File: src/rtl/multiplier_pkg.sv
// rtl/multiplier_pkg.sv - shared defaults and FSM state type for the multiplier feeder
package multiplier_pkg;
   localparam int DEF_WIDTH     = 8;
   localparam int DEF_DEPTH     = 4;
   localparam int DEF_CNT_WIDTH = 16;

   typedef enum logic [1:0] {IDLE, ISSUE, WAIT_LO, WAIT_HI} feeder_state_t;
endpackage

File: src/rtl/operand_fifo.sv
// rtl/operand_fifo.sv - DEPTH-entry operand FIFO, no bypass; push and pop in one cycle both honoured
module operand_fifo #(
   parameter int DW    = 16,
   parameter int DEPTH = 4
) (
   input  logic          clk,
   input  logic          rst,
   input  logic          push,
   input  logic [DW-1:0] wdata,
   input  logic          pop,
   output logic [DW-1:0] rdata,
   output logic          full,
   output logic          empty
);
   localparam int AW = $clog2(DEPTH);

   logic [DW-1:0] mem_q [DEPTH];
   logic [DW-1:0] mem_d [DEPTH];
   logic [AW-1:0] wr_ptr_q, wr_ptr_d;
   logic [AW-1:0] rd_ptr_q, rd_ptr_d;
   logic [AW:0]   count_q, count_d;
   logic          do_push, do_pop;

   assign full    = (count_q == (AW+1)'(DEPTH));
   assign empty   = (count_q == '0);
   assign rdata   = mem_q[rd_ptr_q];
   assign do_push = push && !full;
   assign do_pop  = pop && !empty;

   // Pointers are AW bits wide, so they wrap modulo DEPTH on their own.
   always_comb begin
      mem_d    = mem_q;
      wr_ptr_d = wr_ptr_q;
      rd_ptr_d = rd_ptr_q;
      count_d  = count_q;
      if (do_push) begin
         mem_d[wr_ptr_q] = wdata;
         wr_ptr_d        = wr_ptr_q + 1'b1;
      end
      if (do_pop) begin
         rd_ptr_d = rd_ptr_q + 1'b1;
      end
      case ({do_push, do_pop})
         2'b10:   count_d = count_q + 1'b1;
         2'b01:   count_d = count_q - 1'b1;
         default: count_d = count_q;
      endcase
   end

   always_ff @(posedge clk) begin
      if (rst) begin
         wr_ptr_q <= '0;
         rd_ptr_q <= '0;
         count_q  <= '0;
      end else begin
         wr_ptr_q <= wr_ptr_d;
         rd_ptr_q <= rd_ptr_d;
         count_q  <= count_d;
      end
   end

   always_ff @(posedge clk) begin
      mem_q <= mem_d;
   end
endmodule

File: src/rtl/multiplier_feeder.sv
// rtl/multiplier_feeder.sv - queues operand pairs, issues them one at a time to a sequential multiplier
module multiplier_feeder
   import multiplier_pkg::*;
#(
   parameter int WIDTH     = DEF_WIDTH,
   parameter int DEPTH     = DEF_DEPTH,
   parameter int CNT_WIDTH = DEF_CNT_WIDTH
) (
   input  logic                 clk,
   input  logic                 rst,
   input  logic [WIDTH-1:0]     op_a,
   input  logic [WIDTH-1:0]     op_b,
   input  logic                 op_vld,
   output logic                 op_rdy,
   output logic [WIDTH-1:0]     mul_a,
   output logic [WIDTH-1:0]     mul_b,
   output logic                 mul_vld,
   input  logic [2*WIDTH-1:0]   mul_res,
   input  logic                 mul_rdy,
   output logic [2*WIDTH-1:0]   out_res,
   output logic                 out_vld,
   input  logic                 out_rdy,
   output logic [CNT_WIDTH-1:0] done_cnt
);
   feeder_state_t          state_q, state_d;
   logic [WIDTH-1:0]       mul_a_q, mul_a_d;
   logic [WIDTH-1:0]       mul_b_q, mul_b_d;
   logic                   mul_vld_q, mul_vld_d;
   logic [2*WIDTH-1:0]     out_res_q, out_res_d;
   logic                   out_vld_q, out_vld_d;
   logic [CNT_WIDTH-1:0]   done_cnt_q, done_cnt_d;

   logic                   fifo_push, fifo_pop, fifo_full, fifo_empty;
   logic [2*WIDTH-1:0]     fifo_head;

   assign op_rdy    = !rst && !fifo_full;
   assign fifo_push = op_vld && op_rdy;

   operand_fifo #(
      .DW    (2*WIDTH),
      .DEPTH (DEPTH)
   ) u_fifo (
      .clk   (clk),
      .rst   (rst),
      .push  (fifo_push),
      .wdata ({op_a, op_b}),
      .pop   (fifo_pop),
      .rdata (fifo_head),
      .full  (fifo_full),
      .empty (fifo_empty)
   );

   always_comb begin
      state_d    = state_q;
      mul_a_d    = mul_a_q;
      mul_b_d    = mul_b_q;
      mul_vld_d  = 1'b0;
      out_res_d  = out_res_q;
      out_vld_d  = out_vld_q;
      done_cnt_d = done_cnt_q;
      fifo_pop   = 1'b0;

      if (out_vld_q && out_rdy) begin
         out_vld_d  = 1'b0;
         done_cnt_d = done_cnt_q + CNT_WIDTH'(1);
      end

      // Holding off while out_vld is set keeps at most one product outstanding.
      case (state_q)
         IDLE: begin
            if (!fifo_empty && mul_rdy && !out_vld_q) begin
               state_d            = ISSUE;
               mul_vld_d          = 1'b1;
               {mul_a_d, mul_b_d} = fifo_head;
               fifo_pop           = 1'b1;
            end
         end
         ISSUE:   state_d = WAIT_LO;
         WAIT_LO: if (!mul_rdy) state_d = WAIT_HI;
         WAIT_HI: begin
            if (mul_rdy) begin
               out_res_d = mul_res;
               out_vld_d = 1'b1;
               state_d   = IDLE;
            end
         end
         default: state_d = IDLE;
      endcase
   end

   always_ff @(posedge clk) begin
      if (rst) begin
         state_q    <= IDLE;
         mul_a_q    <= '0;
         mul_b_q    <= '0;
         mul_vld_q  <= 1'b0;
         out_res_q  <= '0;
         out_vld_q  <= 1'b0;
         done_cnt_q <= '0;
      end else begin
         state_q    <= state_d;
         mul_a_q    <= mul_a_d;
         mul_b_q    <= mul_b_d;
         mul_vld_q  <= mul_vld_d;
         out_res_q  <= out_res_d;
         out_vld_q  <= out_vld_d;
         done_cnt_q <= done_cnt_d;
      end
   end

   assign mul_a    = mul_a_q;
   assign mul_b    = mul_b_q;
   assign mul_vld  = mul_vld_q;
   assign out_res  = out_res_q;
   assign out_vld  = out_vld_q;
   assign done_cnt = done_cnt_q;
endmodule

File: config.mk
export PLATFORM = asap7
export DESIGN_NAME = multiplier_feeder
export DESIGN_NICKNAME = d
export VERILOG_FILES = /design/src/rtl/multiplier_pkg.sv /design/src/rtl/operand_fifo.sv /design/src/rtl/multiplier_feeder.sv
export SDC_FILE = /design/constraint.sdc
export NUM_CORES = 1
export LEC_CHECK = 0
export BUFFER_PORTS_ARGS = -buffer_cell BUFx2_ASAP7_75t_R
export CORE_MARGIN = 1.5
export CORE_UTILIZATION = 35
export CORNER = TC
export DETAILED_ROUTE_END_ITERATION = 7
export HOLD_SLACK_MARGIN = 6.0
export SYNTH_ARGS = -nofsm -noshare
export SYNTH_HDL_FRONTEND = slang
export SYNTH_HIERARCHICAL = 1
export SYNTH_MINIMUM_KEEP_SIZE = 0
export SYNTH_SLANG_ARGS = --single-unit
File: constraint.sdc
# times in ps, capacitances in fF
create_clock -name clk -period 350 [get_ports clk]
set_input_delay 17.5 -clock clk [delete_from_list [all_inputs] [get_ports clk]]
set_output_delay 17.5 -clock clk [all_outputs]
set_load 5 [all_outputs]
== Word-level counts from Yosys, hierarchy flattened ==
Cells that the tools add are included.
W data, S select, Z words.

* Div/mod/pow operators: 0
* Shift operators: 0
* Magnitude comparators: 3
* Multipliers: 0
* $add $sub $neg: 5
* Reductions and logical operators: 18
* Muxes and demuxes: 16
* Bitwise gates (word level): 2
* Eq/ne operators: 9

{| class="wikitable"
|+ Operators with widths
! cell !! number
|-
| $bwmux W64 || 1
|-
| $mux W16 || 3
|-
| $bmux W16 S2 || 1
|-
| $demux W16 S2 || 1
|-
| $add A16 B1 Y16 const B || 1
|-
| $logic_and A1 B1 Y1 || 8
|-
| $pmux W2 S4 || 1
|-
| $eq A2 B2 Y1 const B || 3
|-
| $ge A3 B3 Y1 const B || 2
|-
| $mux W2 || 3
|-
| $ne A2 B2 Y1 const B || 3
|-
| $not A2 Y3 || 2
|-
| $pmux W3 S2 || 1
|-
| $mux W1 || 5
|-
| $add A2 B1 Y2 const B || 2
|-
| $eq A2 B1 Y1 const B || 2
|-
| $logic_not A1 Y1 || 4
|-
| $reduce_and A2 Y1 || 2
|-
| $add A3 B1 Y3 const B || 1
|-
| $eq A3 B3 Y1 const B || 1
|-
| $logic_not A3 Y1 || 1
|-
| $lt A3 B1 Y1 const B || 1
|-
| $reduce_and A3 Y1 || 1
|-
| $sub A3 B1 Y3 const B || 1
|-
| other kinds (2) || 2
|}

* Latch bits: 0
* Bits in writable memories: 0
* ROM bits: 0
* Register bits after elaboration: 123
* Input bits: 37
* Word-level logic and storage cells: 67
* Memories kept: 0

== Logic depth before layout (Yosys ltp) ==
Gate-level depths: netlist (run 1).

* Depth in word-level cells: 9
* Depth in mapped cells: 11
* Gate-level depth less buffers: 8

== Cells and area by module ==
Netlist (run 1), hierarchy kept.

{| class="wikitable"
|+ Modules (own cells, without submodules)
! module !! cells an instance !! times used !! area an instance (µm²)
|-
| operand_fifo || 383 || 1 || 48.508
|-
| multiplier_feeder || 258 || 1 || 33.097
|}

== Worst setup path after synthesis (run 1) ==
OpenSTA, ideal clock, no wires.

* Kind: register -> register
* Start: register u_fifo.count_q[1]
* End: register u_fifo.rd_ptr_q[1]
* Data required time: 333.1 ps
* Clock period less this slack: 357.9 ps
* Data arrival time: 341.0 ps
* Path buffers: 4
* Setup slack: -7.9 ps
* Stages on the path, launching flop included: 12
* Setup time: 16.9 ps
* Cells stage by stage: DFFHQNx1 > BUFx12f > AND3x1 > BUFx3 > OR4x1 > BUFx3 > INVx1 > BUFx2 > INVx1 > OR3x1 > XNOR2x1 > AND2x2

* Word-level cells in the longest chain between the ends: 7

{| class="wikitable"
|+ Ends and longest elaborated chain
! element !! RTL line !! RTL
|-
| start: declaration || operand_fifo.sv:21 || <nowiki>logic [AW:0] count_q, count_d;</nowiki>
|-
| start signal: assignment || operand_fifo.sv:58 || <nowiki>count_q <= count_d;</nowiki>
|-
| $logic_not A3 Y1 || operand_fifo.sv:25 || <nowiki>assign empty = (count_q == '0);</nowiki>
|-
| named net fifo_empty || multiplier_feeder.sv:33 || <nowiki>logic fifo_push, fifo_pop, fifo_full, fifo_empty;</nowiki>
|-
| $logic_not A1 Y1 || multiplier_feeder.sv:71 || <nowiki>if (!fifo_empty && mul_rdy && !out_vld_q) begin</nowiki>
|-
| $logic_and A1 B1 Y1 (2 in series) || multiplier_feeder.sv:71 ||
|-
| $mux W1 || multiplier_feeder.sv:71 ||
|-
| $mux W1 || n/a ||
|-
| named net fifo_pop || multiplier_feeder.sv:33 ||
|-
| $logic_and A1 B1 Y1 || operand_fifo.sv:28 || <nowiki>assign do_pop = pop && !empty;</nowiki>
|-
| end signal: assignment || operand_fifo.sv:57 || <nowiki>rd_ptr_q <= rd_ptr_d;</nowiki>
|-
| end: declaration || operand_fifo.sv:20 || <nowiki>logic [AW-1:0] rd_ptr_q, rd_ptr_d;</nowiki>
|}

The timed path passes the listed nets, and every way through them passes these cells.
A chain may end at the register's enable or synchronous reset.

== Worst setup path in the final report (run 1) ==
* Start: register u_fifo.count_q[0]
* End: register u_fifo/mem_q[53] (netlist bit)

* Word-level cells in the longest chain between the ends: 5

{| class="wikitable"
|+ Ends and longest elaborated chain
! element !! RTL line !! RTL
|-
| $eq A3 B3 Y1 || operand_fifo.sv:24 || <nowiki>assign full = (count_q == (AW+1)'(DEPTH));</nowiki>
|-
| named net fifo_full || multiplier_feeder.sv:33 ||
|-
| $logic_not A1 Y1 || multiplier_feeder.sv:36 || <nowiki>assign op_rdy = !rst && !fifo_full;</nowiki>
|-
| $logic_and A1 B1 Y1 || multiplier_feeder.sv:36 ||
|-
| $logic_and A1 B1 Y1 || multiplier_feeder.sv:37 || <nowiki>assign fifo_push = op_vld && op_rdy;</nowiki>
|-
| named net fifo_push || multiplier_feeder.sv:33 ||
|-
| $logic_and A1 B1 Y1 || operand_fifo.sv:27 || <nowiki>assign do_push = push && !full;</nowiki>
|-
| end signal: assignment || operand_fifo.sv:63 || <nowiki>mem_q <= mem_d;</nowiki>
|-
| end: declaration || operand_fifo.sv:17 || <nowiki>logic [DW-1:0] mem_q [DEPTH];</nowiki>
|}

The timed path passes the listed nets, and every way through them passes these cells.

==> results of run 1 <==
[power groups by stage]
| stage | clock [mW] | combinational [mW] | sequential, mW |
|---|---|---|---|
| detailed placement | 0 | 0.200 | 0.562 |
| finish | 0.408 | 0.226 | 0.550 |
| floorplan | 0 | 0.174 | 0.559 |
| global route | 0.429 | 0.239 | 0.552 |
| global placement | 0 | 0.197 | 0.561 |
| CTS | 0.415 | 0.227 | 0.550 |
[state kept, by name, summed over array words and instances, names as in the netlist]
register	count
u_fifo/wr_ptr_q	2
done_cnt	16
out_res	16
u_fifo/mem_q	64
state_q	2
out_vld	1
u_fifo/count_q	3
mul_a	8
mul_vld	1
u_fifo/rd_ptr_q	2
mul_b	8
[through the flow]
stage / utilization, % / instance area [sq um] / total power [mW] / worst slack [ps] / cells
6_report: 44.5 / 102 / 1.18 / 23.9 / 965
5_1_grt: 44.5 / 102 / 1.22 / 17.4 / 965
4_1_cts: 44.5 / 102 / 1.19 / 30.1 / 965
3_5_place_dp: 38.5 / 88.7 / 0.761 / 34.0 / 812
3_3_place_gp: 38.5 / 88.7 / 0.758 / 40.9 / 812
2_1_floorplan: - / 81.6 / 0.733 / 1.67 / 641
[worst max-delay path: cells and delay by family (launching register included)]
kind,cells,cell delay (ps)
AOI/OAI and AO/OA,2,62
buffers and inverters,2,52
DFF,1,57
and+or+nand+nor,6,136
[worst min-delay path by stage]
stage	startpoint	endpoint	slack, ps	depth (start not counted)
after floorplan	rst	u_fifo/count_q[0]	12	1
after global placement	op_a[2]	u_fifo/mem_q[10]	49	2
after detailed placement	op_a[1]	u_fifo/mem_q[9]	48	2
after CTS	op_a[1]	u_fifo/mem_q[57]	10	5
after global routing	op_a[1]	u_fifo/mem_q[57]	8	5
final	op_b[4]	u_fifo/mem_q[52]	12	5
[layout by cell type (no fill, tap or decap), types with 12 or more instances in the layout]
cell / instances
OA21x2: 37
AND3x1: 28
BUFx10: 16
OR2x2: 22
NAND2x1: 68
AO21x1: 59
NOR2x1: 41
BUFx3: 12
OR3x1: 13
BUFx2: 214
INVx1: 93
DFFHQNx1: 122
OA211x2: 51
[final cells by class]
cell class                      instances  share of cell area, %
Clock buffer                           29                   4.53
Inverter                               94                   4.03
Timing Repair Buffer                  227                   16.6
Multi-Input combinational cell        380                   36.6
Sequential cell                       123                   35.0
Tap cell                              112                   3.19
[timing repair]
| item | 4_1_cts | 5_1_grt |
|---|---|---|
| hold endpoints to repair | 94 | 0 |
| gates resized for setup | 0 | 0 |
| hold buffers | 124 | 0 |
[cells in the mapped netlist]
master and instances:
DFFHQNx1 123, INVx1 93, NAND2x1 68, AO21x1 59
OA211x2 51, NOR2x1 41, OA21x2 37, AND3x1 28
BUFx2 28, OR2x2 22, OR3x1 13, AO21x2 9
OAI21x1 9, BUFx6f 8, AND2x2 7, BUFx3 6
OR4x1 5, AOI21x1 4, AND3x2 3, AND5x1 3
NOR3x1 3, OA31x2 3, OR5x1 3, XNOR2x2 3
AND4x1 2, NAND2x2 2, AO211x2 1, AOI211x1 1
AOI22x1 1, BUFx12f 1, BUFx4f 1, INVx2 1
XNOR2x1 1, XOR2x2 1
[metal layers]
layer	part of all wire (%)	routed length [um]	vias up
M1	-	-	2506
M2	45	738	3192
M3	46	754	225
M4	6.3	102	38
M5	2.0	33	0
M6	0	0	0
M7	0	0	-
[cells by family after synthesis]
kind of cell / Yosys count / share of synthesized area, %
AND/OR/NAND/NOR: 200 / 22.2
AO/OA/AOI/OAI: 175 / 22.7
buffers and inverters: 138 / 10.1
flip-flops: 123 / 44.0
XOR/XNOR: 5 / 1.00
==> impl_metrics.json, run 1 <==
{
  "synth_top_cell_area_share_pct": 44.0,
  "cts_tree": "built",
  "slew_viol_final": 0,
  "finalClockSkew_ps": 5.05,
  "whs_ps": 12.4,
  "hold_viol_final": 0,
  "finalSetupViolCount": 0,
  "synth_area_leaders": "DFFHQNx1 (44%), NAND2x1 (7.3%), OA211x2 (7.3%)",
  "vias_per_cell": 6.18,
  "crit_start": "u_fifo/count_q[0]",
  "cp_max_fo": 24,
  "dp_hpwl_um": 1140,
  "crit_arrival_ps": 403,
  "die_area_sq_um": 334,
  "fill_cells": 1159,
  "synth_cells": 641,
  "cellPowerDensity_nw_per_um2": 11600,
  "firstDrtPassIters": 4,
  "outcome": "completed",
  "core_sq_um": 230,
  "hold_path_class": "in2reg",
  "htree_num_levels": 4,
  "busiest_layer": "M2",
  "ant_nets": 0,
  "cp-endpoint": "u_fifo/mem_q[53]",
  "m3_usage_pct": 11.5,
  "globalRoutem4Util_pct": 2.18,
  "critPathKind": "reg2reg",
  "crit_chain": "AND2x2 -> AND2x2 -> NOR2x1 -> AND2x2 -> AND3x1 -> OA21x2 -> BUFx6f -> NOR2x1 -> AO21x1 -> BUFx2",
  "synth.largest_area_cell": "DFFHQNx1",
  "port_buffers": 87,
  "slowest_stage": "DFFHQNx1",
  "grt_pass1_wl_um": 2690,
  "regToRegSetupSlack_ps": 24,
  "multiInputGateArea_sq_um": 37.5,
  "first_global_vias": 5726,
  "clk_pin_slew_worst_paths_ps": 13,
  "initial_utilization_pct": 35.4,
  "clock.fmax_mhz": 3070,
  "drt_wl_total_um": 1630,
  "grt.total_usage_pct": 6.02,
  "tns_ps": 0,
  "syn_nets": 678,
  "ys_ff_latch": 123,
  "p_seq_share_pct": 46.4,
  "grt_use_m2_pct": 14.2,
  "cts_setup_buffers": 0,
  "drive_above_1_share_pct": 46.5,
  "nets": 880,
  "syn_avg_cell_area_sq_um": 0.127,
  "vias": 5961,
  "syn2layout_area_growth_pct": 25.5,
  "max-cap-violations": 0,
  "cts_sinks": 123,
  "crit_path_end_kind": "flop",
  "relSlewSlack_pct": 48.6,
  "period_needed_ps": 326,
  "seq_area_sq_um": 35.9,
  "die_h_um": 18.3,
  "r2r-start": "u_fifo/count_q[0]",
  "crit_top_cell": "AND2x2",
  "power.leakage_nw": 98.1,
  "r2r_cells": 10,
  "cp_slowest_stage_delay_ps": 57,
  "rows": 56,
  "yosysUniqueCellTypes": 34,
  "seq_area_frac_synth_pct": 44.0,
  "cts_buffers": 17,
  "ys_warn_count": 33,
  "grt-ovfl-total": 0,
  "combPwrFrac_pct": 19.1,
  "fp.dieW_um": 18.3,
  "grt_max_degree": 67,
  "wire_per_inst_um": 1.69,
  "drtIter0Drc": 71,
  "clock_path_buffers": 2,
  "period_share_pct": 93.2,
  "drc": 0,
  "p_sw_uw": 278,
  "p_clk_share_pct": 34.5,
  "internal_power_uw": 907,
  "worstSkewPairLatency_ps": 83,
  "io_pins": 88,
  "diodes": 0,
  "root_buffer": "BUFx4",
  "worst_pin_slew_ps": 165,
  "rsz0062_at_grt": "no",
  "r2r_end": "u_fifo/mem_q[53]",
  "swShare_pct": 23.5,
  "ir_drop_mv": 4.39,
  "critPathLaunchType": "flop",
  "synth_area_sq_um": 81.6,
  "gp_congestion": 0.519,
  "critPathRequiredTime_ps": 427
}
No activity file was read; power rests on OpenSTA's default activity.
==> inputs of run 2 (changes only) <==
Settings changed: ABC_AREA from default to 1, SYNTH_HIERARCHICAL 1 to default, SYNTH_MINIMUM_KEEP_SIZE 0 to default.
==> run 2 against run 1 <==
Net effect:
- combinational power increased by 120%
- routed wire length increased by 0.68%
- critical endpoint is now u_fifo.mem_q[42]
- final area decreased by 1.4%
- core utilization increased by 2.0 points
- clock skew increased by 1.2 ps
- area after synthesis decreased by 4.4%
- register-to-register slack got worse by 2 ps
- setup slack got worse by 1.8 ps
==> impl_metrics.json, run 2 <==
{
  "cts_sinks": 123,
  "grt-ovfl-total": 0,
  "grt_max_degree": 44,
  "grt_pass1_wl_um": 2620,
  "synthTopCellsByCount": "DFFHQNx1 (123), AO21x1 (121), NOR2x1 (80), INVx1 (67), OA21x2 (42)",
  "synth_top_cell_area_share_pct": 46.0,
  "relSlewSlack_pct": 53.6,
  "ys_warn_count": 1,
  "seq_area_frac_synth_pct": 46.0,
  "seq_area_sq_um": 35.9,
  "multiInputGateArea_sq_um": 36.0,
  "cts_buffers": 17,
  "clock_path_buffers": 2,
  "dp_hpwl_um": 1070,
  "die_h_um": 17.9,
  "synth_ff_type": "DFFHQNx1",
  "initial_utilization_pct": 35.9,
  "critPathKind": "reg2reg",
  "synth.largest_area_cell": "DFFHQNx1",
  "outcome": "completed",
  "die_area_sq_um": 321,
  "crit_buf_inv": 1,
  "largest_reg_flops": 64,
  "fill_cells": 1077,
  "place_inst": 768,
  "dr_wl_m3_um": 796,
  "syn_avg_cell_area_sq_um": 0.131,
  "crit_chain": "NAND2x1 -> OA21x2 -> NAND2x2 -> OR2x6 -> NOR2x2 -> NOR2x1 -> AO21x1 -> BUFx2",
  "max-cap-violations": 0,
  "drt-m2-wl_um": 697,
  "top_register": "u_fifo.mem_q",
  "ant_nets": 0,
  "dpl_cell_area_sq_um": 85.4,
  "final_cell_area_sq_um": 101,
  "mostFrequentLayoutCell": "BUFx2",
  "mostFrequentLayoutCells": "BUFx2 (212), DFFHQNx1 (123), AO21x1 (121), NOR2x1 (80), INVx1 (67)",
  "diodes": 0,
  "wire_per_inst_um": 1.78,
  "utilization_pct": 46.5,
  "htree_num_levels": 4,
  "period_needed_ps": 328,
  "power.leakage_nw": 90.8,
  "grt.total_usage_pct": 6.24,
  "hold_viol_final": 0,
  "yosysMostFrequentCell": "DFFHQNx1",
  "core_sq_um": 217,
  "first_global_vias": 5499,
  "critPathRequiredTime_ps": 427,
  "drc": 0,
  "firstDrtPassIters": 3,
  "period_share_pct": 93.7,
  "worstSkewPairLatency_ps": 84,
  "fin_cells": 923,
  "vias_per_cell": 6.20,
  "cellPowerDensity_nw_per_um2": 17200,
  "ir_drop_mv": 5.03,
  "slew_viol_final": 0,
  "clk_pin_slew_worst_paths_ps": 15,
  "synth_cells": 596,
  "finalClockSkew_ps": 6.23,
  "finalSetupViolCount": 0,
  "rows": 54,
  "root_buffer": "BUFx4",
  "ys_async_sr_fraction_pct": 0,
  "rsz0062_at_grt": "no",
  "port_buffers": 87,
  "crit_arrival_ps": 405,
  "nets": 839,
  "drtIter0Drc": 100,
  "clock.fmax_mhz": 3050,
  "gp_congestion": 0.538,
  "power_mw": 1.74,
  "critical_path.top_delay_family": "simple AND/OR/NAND/NOR gates",
  "drive_above_1_share_pct": 41.3,
  "cts_tree": "built",
  "cp_max_fo": 32,
  "cp_slowest_stage_delay_ps": 67,
  "ys_ff_latch": 123,
  "syn2layout_area_growth_pct": 29.5,
  "synth_area_leaders": "DFFHQNx1 (46%), AO21x1 (14%), NOR2x1 (9.0%)",
  "wl_m4_um": 113,
  "hold_path_class": "in2reg",
  "io_pins": 88,
  "worst_pin_slew_ps": 148,
  "vias": 5725,
  "critPathLaunchType": "flop",
  "synth_area_sq_um": 78.0,
  "syn_nets": 633,
  "tns_ps": 0,
  "slowest_stage": "DFFHQNx1",
  "drt_wl_total_um": 1640,
  "crit_path_end_kind": "flop",
  "yosysUniqueCellTypes": 29,
  "fp.dieW_um": 17.9,
  "cts_setup_buffers": 0
}
[run 2: cell types whose count changed in the layout (fill, tap and decap cells not counted), moves of 5 or more]
| cell | delta |
|---|---|
| AND2x2 | +7 |
| AO21x1 | +62 |
| AOI211x1 | +9 |
| BUFx4f | -7 |
| INVx1 | -26 |
| NAND2x1 | -46 |
| NOR2x1 | +39 |
| OA211x2 | -43 |
| OA21x2 | +5 |
| OAI21x1 | +5 |
| OR2x2 | -22 |
| OR3x1 | -11 |
[run 2: report_power, final]
part	leakage (nW)	total, mW	internal, mW	switching [mW]
clock	9.84	0.557	0.381	0.176
combinational	53.4	0.494	0.262	0.232
sequential	27.6	0.690	0.614	0.0756
[run 2: layout make-up]
class | instances | share of cell area (%)
Clock inverter | 3 | 0.260
Inverter | 69 | 3.06
Multi-Input combinational cell | 371 | 35.7
Timing Repair Buffer | 220 | 16.1
Tap cell | 108 | 3.12
Clock buffer | 29 | 6.25
Sequential cell | 123 | 35.5
[run 2: per-layer routing]
metal  part of all wire (%)  GRT usage, %
M2                       43          14.1
M3                       49          12.5
M4                      6.9          2.49
M5                      2.0          1.20
M6                        0             0
M7                        0             0
[run 2: cells by family after synthesis]
family          after synthesis  share of synthesized area [%]
buf+inv                     102                           7.80
xor+xnor                      1                          0.206
simple gates                157                           18.9
compound gates              213                           27.1
flops                       123                           46.0
[run 2: through the flow]
step	worst slack [ps]	hold WS, ps
floorplan	78.8	25.7
global placement	55.1	47.4
detailed placement	50.3	47.7
CTS	25.5	6.01
global route	11.1	6.10
finish	22.0	9.71
[run 2: path summary, 6_finish.rpt]
path,start,end,slack [ps],cells after the start
worst max-delay path,u_fifo.count_q[0],u_fifo.mem_q[42],22,8
worst min-delay path,op_a[3],u_fifo.mem_q[59],10,5
worst max register to register,u_fifo.count_q[0],u_fifo.mem_q[42],22,8
worst min register to register,mul_b[7],mul_b[7],59,1
[run 2: worst min-delay path: cells and delay by family]
| kind | cells | cell delay [ps] |
|---|---|---|
| AOI/OAI and AO/OA | 1 | 21 |
| buffers and inverters | 4 | 69 |
[run 2: timing repair]
| item | in CTS | in global routing |
|---|---|---|
| hold buffers | 118 | 5 |
| hold endpoints to repair | 101 | 5 |
| gates resized for setup | 0 | 0 |
==> inputs of run 3 (changes only) <==
Settings changed: CELL_PAD_IN_SITES_DETAIL_PLACEMENT from default to 0, CELL_PAD_IN_SITES_GLOBAL_PLACEMENT from default to 1, PLACE_DENSITY_LB_ADDON from default to 0.1.
==> run 3 against run 2 <==
Net effect:
- largest power group unchanged
- critical path type unchanged
- core utilization fell by 0.081 points
- largest cell class unchanged
- non-clock buffer count rose by 5
- sequential cell count did not move
==> impl_metrics.json, run 3 (synthesized netlist as in run 2, its figures left out) <==
{
  "outcome": "completed",
  "initial_utilization_pct": 35.9,
  "dr_wl_m3_um": 799,
  "max-cap-violations": 0,
  "whs_ps": 9.94,
  "dp_slack_ps": 64.7,
  "die_h_um": 17.9,
  "io_pins": 88,
  "r2r_cells": 9,
  "combPwrFrac_pct": 29.3,
  "drc": 0,
  "grt_max_degree": 44,
  "diodes": 0,
  "r2r_end": "u_fifo.mem_q[39]",
  "p_sw_uw": 488,
  "nets": 844,
  "maxUsedRoutingLayer": "M5",
  "internal_power_mw": 1.21,
  "setup_ws_ps": 42.0,
  "finalClockSkew_ps": 6.67,
  "clock.fmax_mhz": 3250,
  "rsz0062_at_grt": "no",
  "die_area_sq_um": 321,
  "htree_num_levels": 4,
  "cts_setup_buffers": 0,
  "crit_arrival_ps": 384,
  "mostFrequentLayoutCell": "BUFx2",
  "hold_path_class": "in2reg",
  "firstDrtPassIters": 3,
  "cts_tree": "built",
  "clock_path_buffers": 2,
  "regToRegSetupSlack_ps": 42,
  "ant_nets": 0,
  "fp.dieW_um": 17.9,
  "gp_congestion": 0.517,
  "power.leakage_nw": 90.6,
  "root_buffer": "BUFx4",
  "cts_buffers": 17,
  "swShare_pct": 28.7,
  "period_share_pct": 88.0,
  "p_clk_share_pct": 30.0,
  "wl_m4_um": 81,
  "largest_reg_flops": 64,
  "slew_viol_final": 0,
  "first_global_vias": 5670,
  "grt.total_usage_pct": 6.44,
  "r2r-start": "u_fifo.count_q[0]",
  "ir_drop_mv": 3.88,
  "fill_cells": 1150,
  "drtIter0Drc": 86,
  "rows": 54,
  "cts_sinks": 123,
  "critPathKind": "reg2reg",
  "critPathRequiredTime_ps": 426,
  "top_register": "u_fifo.mem_q",
  "p_seq_share_pct": 40.7,
  "clk_pin_slew_worst_paths_ps": 15,
  "syn2layout_area_growth_pct": 29.2,
  "drive_above_1_share_pct": 41.7,
  "drt-m2-wl_um": 743,
  "finalSetupViolCount": 0,
  "dp_hpwl_um": 1110,
  "cp-endpoint": "u_fifo.mem_q[39]",
  "critPathLaunchType": "flop",
  "mostFrequentLayoutCells": "BUFx2 (214), DFFHQNx1 (123), AO21x1 (121), NOR2x1 (80), INVx1 (67)",
  "cellPowerDensity_nw_per_um2": 16800,
  "cts_hold_buf": 124,
  "worstSkewPairLatency_ps": 84,
  "tns_ps": 0,
  "place_inst": 771,
  "worst_pin_slew_ps": 151,
  "fin_cells": 928,
  "ctsResizeCount": 0,
  "port_buffers": 87,
  "grt_pass1_wl_um": 2700,
  "core_sq_um": 217,
  "hold_viol_final": 0,
  "crit_path_end_kind": "flop",
  "grt-ovfl-total": 0,
  "crit_start": "u_fifo.count_q[0]",
  "vias_per_cell": 6.11,
  "drt_wl_total_um": 1680,
  "wire_per_inst_um": 1.81,
  "vias": 5669,
  "cp_max_fo": 14,
  "period_needed_ps": 308,
  "relSlewSlack_pct": 52.9
}
==> run 3: cell types whose count changed in the layout (fill, tap and decap cells not counted) <==
cell    previous run  this run
INVx3              2         5
BUFx10            20        18
BUFx2            212       214
BUFx3              9        11
BUFx24             4         3
BUFx6f             1         2
INVx5              1         2
INVx6              1         0
==> run 3: cell type report <==
type | instances | area, sq um | share of cell area [%]
sequential | 123 | 35.9 | 35.6
clock buffer | 26 | 5.47 | 5.42
multi-input combinational | 371 | 36.0 | 35.8
clock inverter | 6 | 0.467 | 0.463
inverter | 69 | 3.09 | 3.07
timing repair buffer | 225 | 16.7 | 16.6
tap | 108 | 3.15 | 3.12
==> run 3: stage by stage <==
step           power (mW)  utilization [%]  cell area, sq um
5_1_grt              1.75             46.4               101
4_1_cts              1.71             46.4               101
6_report             1.70             46.4               101
3_5_place_dp         1.16             39.5              85.7
2_1_floorplan        1.09                -              78.0
3_3_place_gp         1.16             39.5              85.7
==> run 3: worst min-delay path by stage <==
stage / start / end / slack [ps] / cells past startpoint
5_1_grt: op_a[4] / u_fifo.mem_q[28] / 6 / 5
2_1_floorplan: op_a[5] / u_fifo.mem_q[13] / 26 / 1
4_1_cts: mul_res[12] / out_res[12] / 7 / 5
3_5_place_dp: op_b[6] / u_fifo.mem_q[54] / 48 / 2
3_3_place_gp: op_a[6] / u_fifo.mem_q[14] / 48 / 2
6_report: op_b[6] / u_fifo.mem_q[54] / 10 / 5
==> run 3: power by group through the flow <==
stage	clock network, mW	logic [mW]	registers, mW
CTS	0.516	0.501	0.691
finish	0.510	0.497	0.690
global placement	0	0.455	0.704
floorplan	0	0.394	0.695
global route	0.531	0.524	0.697
detailed placement	0	0.459	0.704
==> run 3: critical path, cell delays in order, from the launching register on <==
cell	delay (ps)
DFFHQNx1	67
NAND2x1	26
OA21x2	32
NAND2x2	17
OR2x6	33
NOR2x2	33
BUFx6f	35
NOR2x1	13
AO21x1	23
BUFx2	18
==> run 3: routing by layer <==
metal | up-vias | global-route usage, %
M7 | - | 0
M6 | 0 | 0
M5 | 0 | 1.96
M4 | 64 | 2.04
M3 | 186 | 12.9
M2 | 3032 | 14.4
M1 | 2387 | -
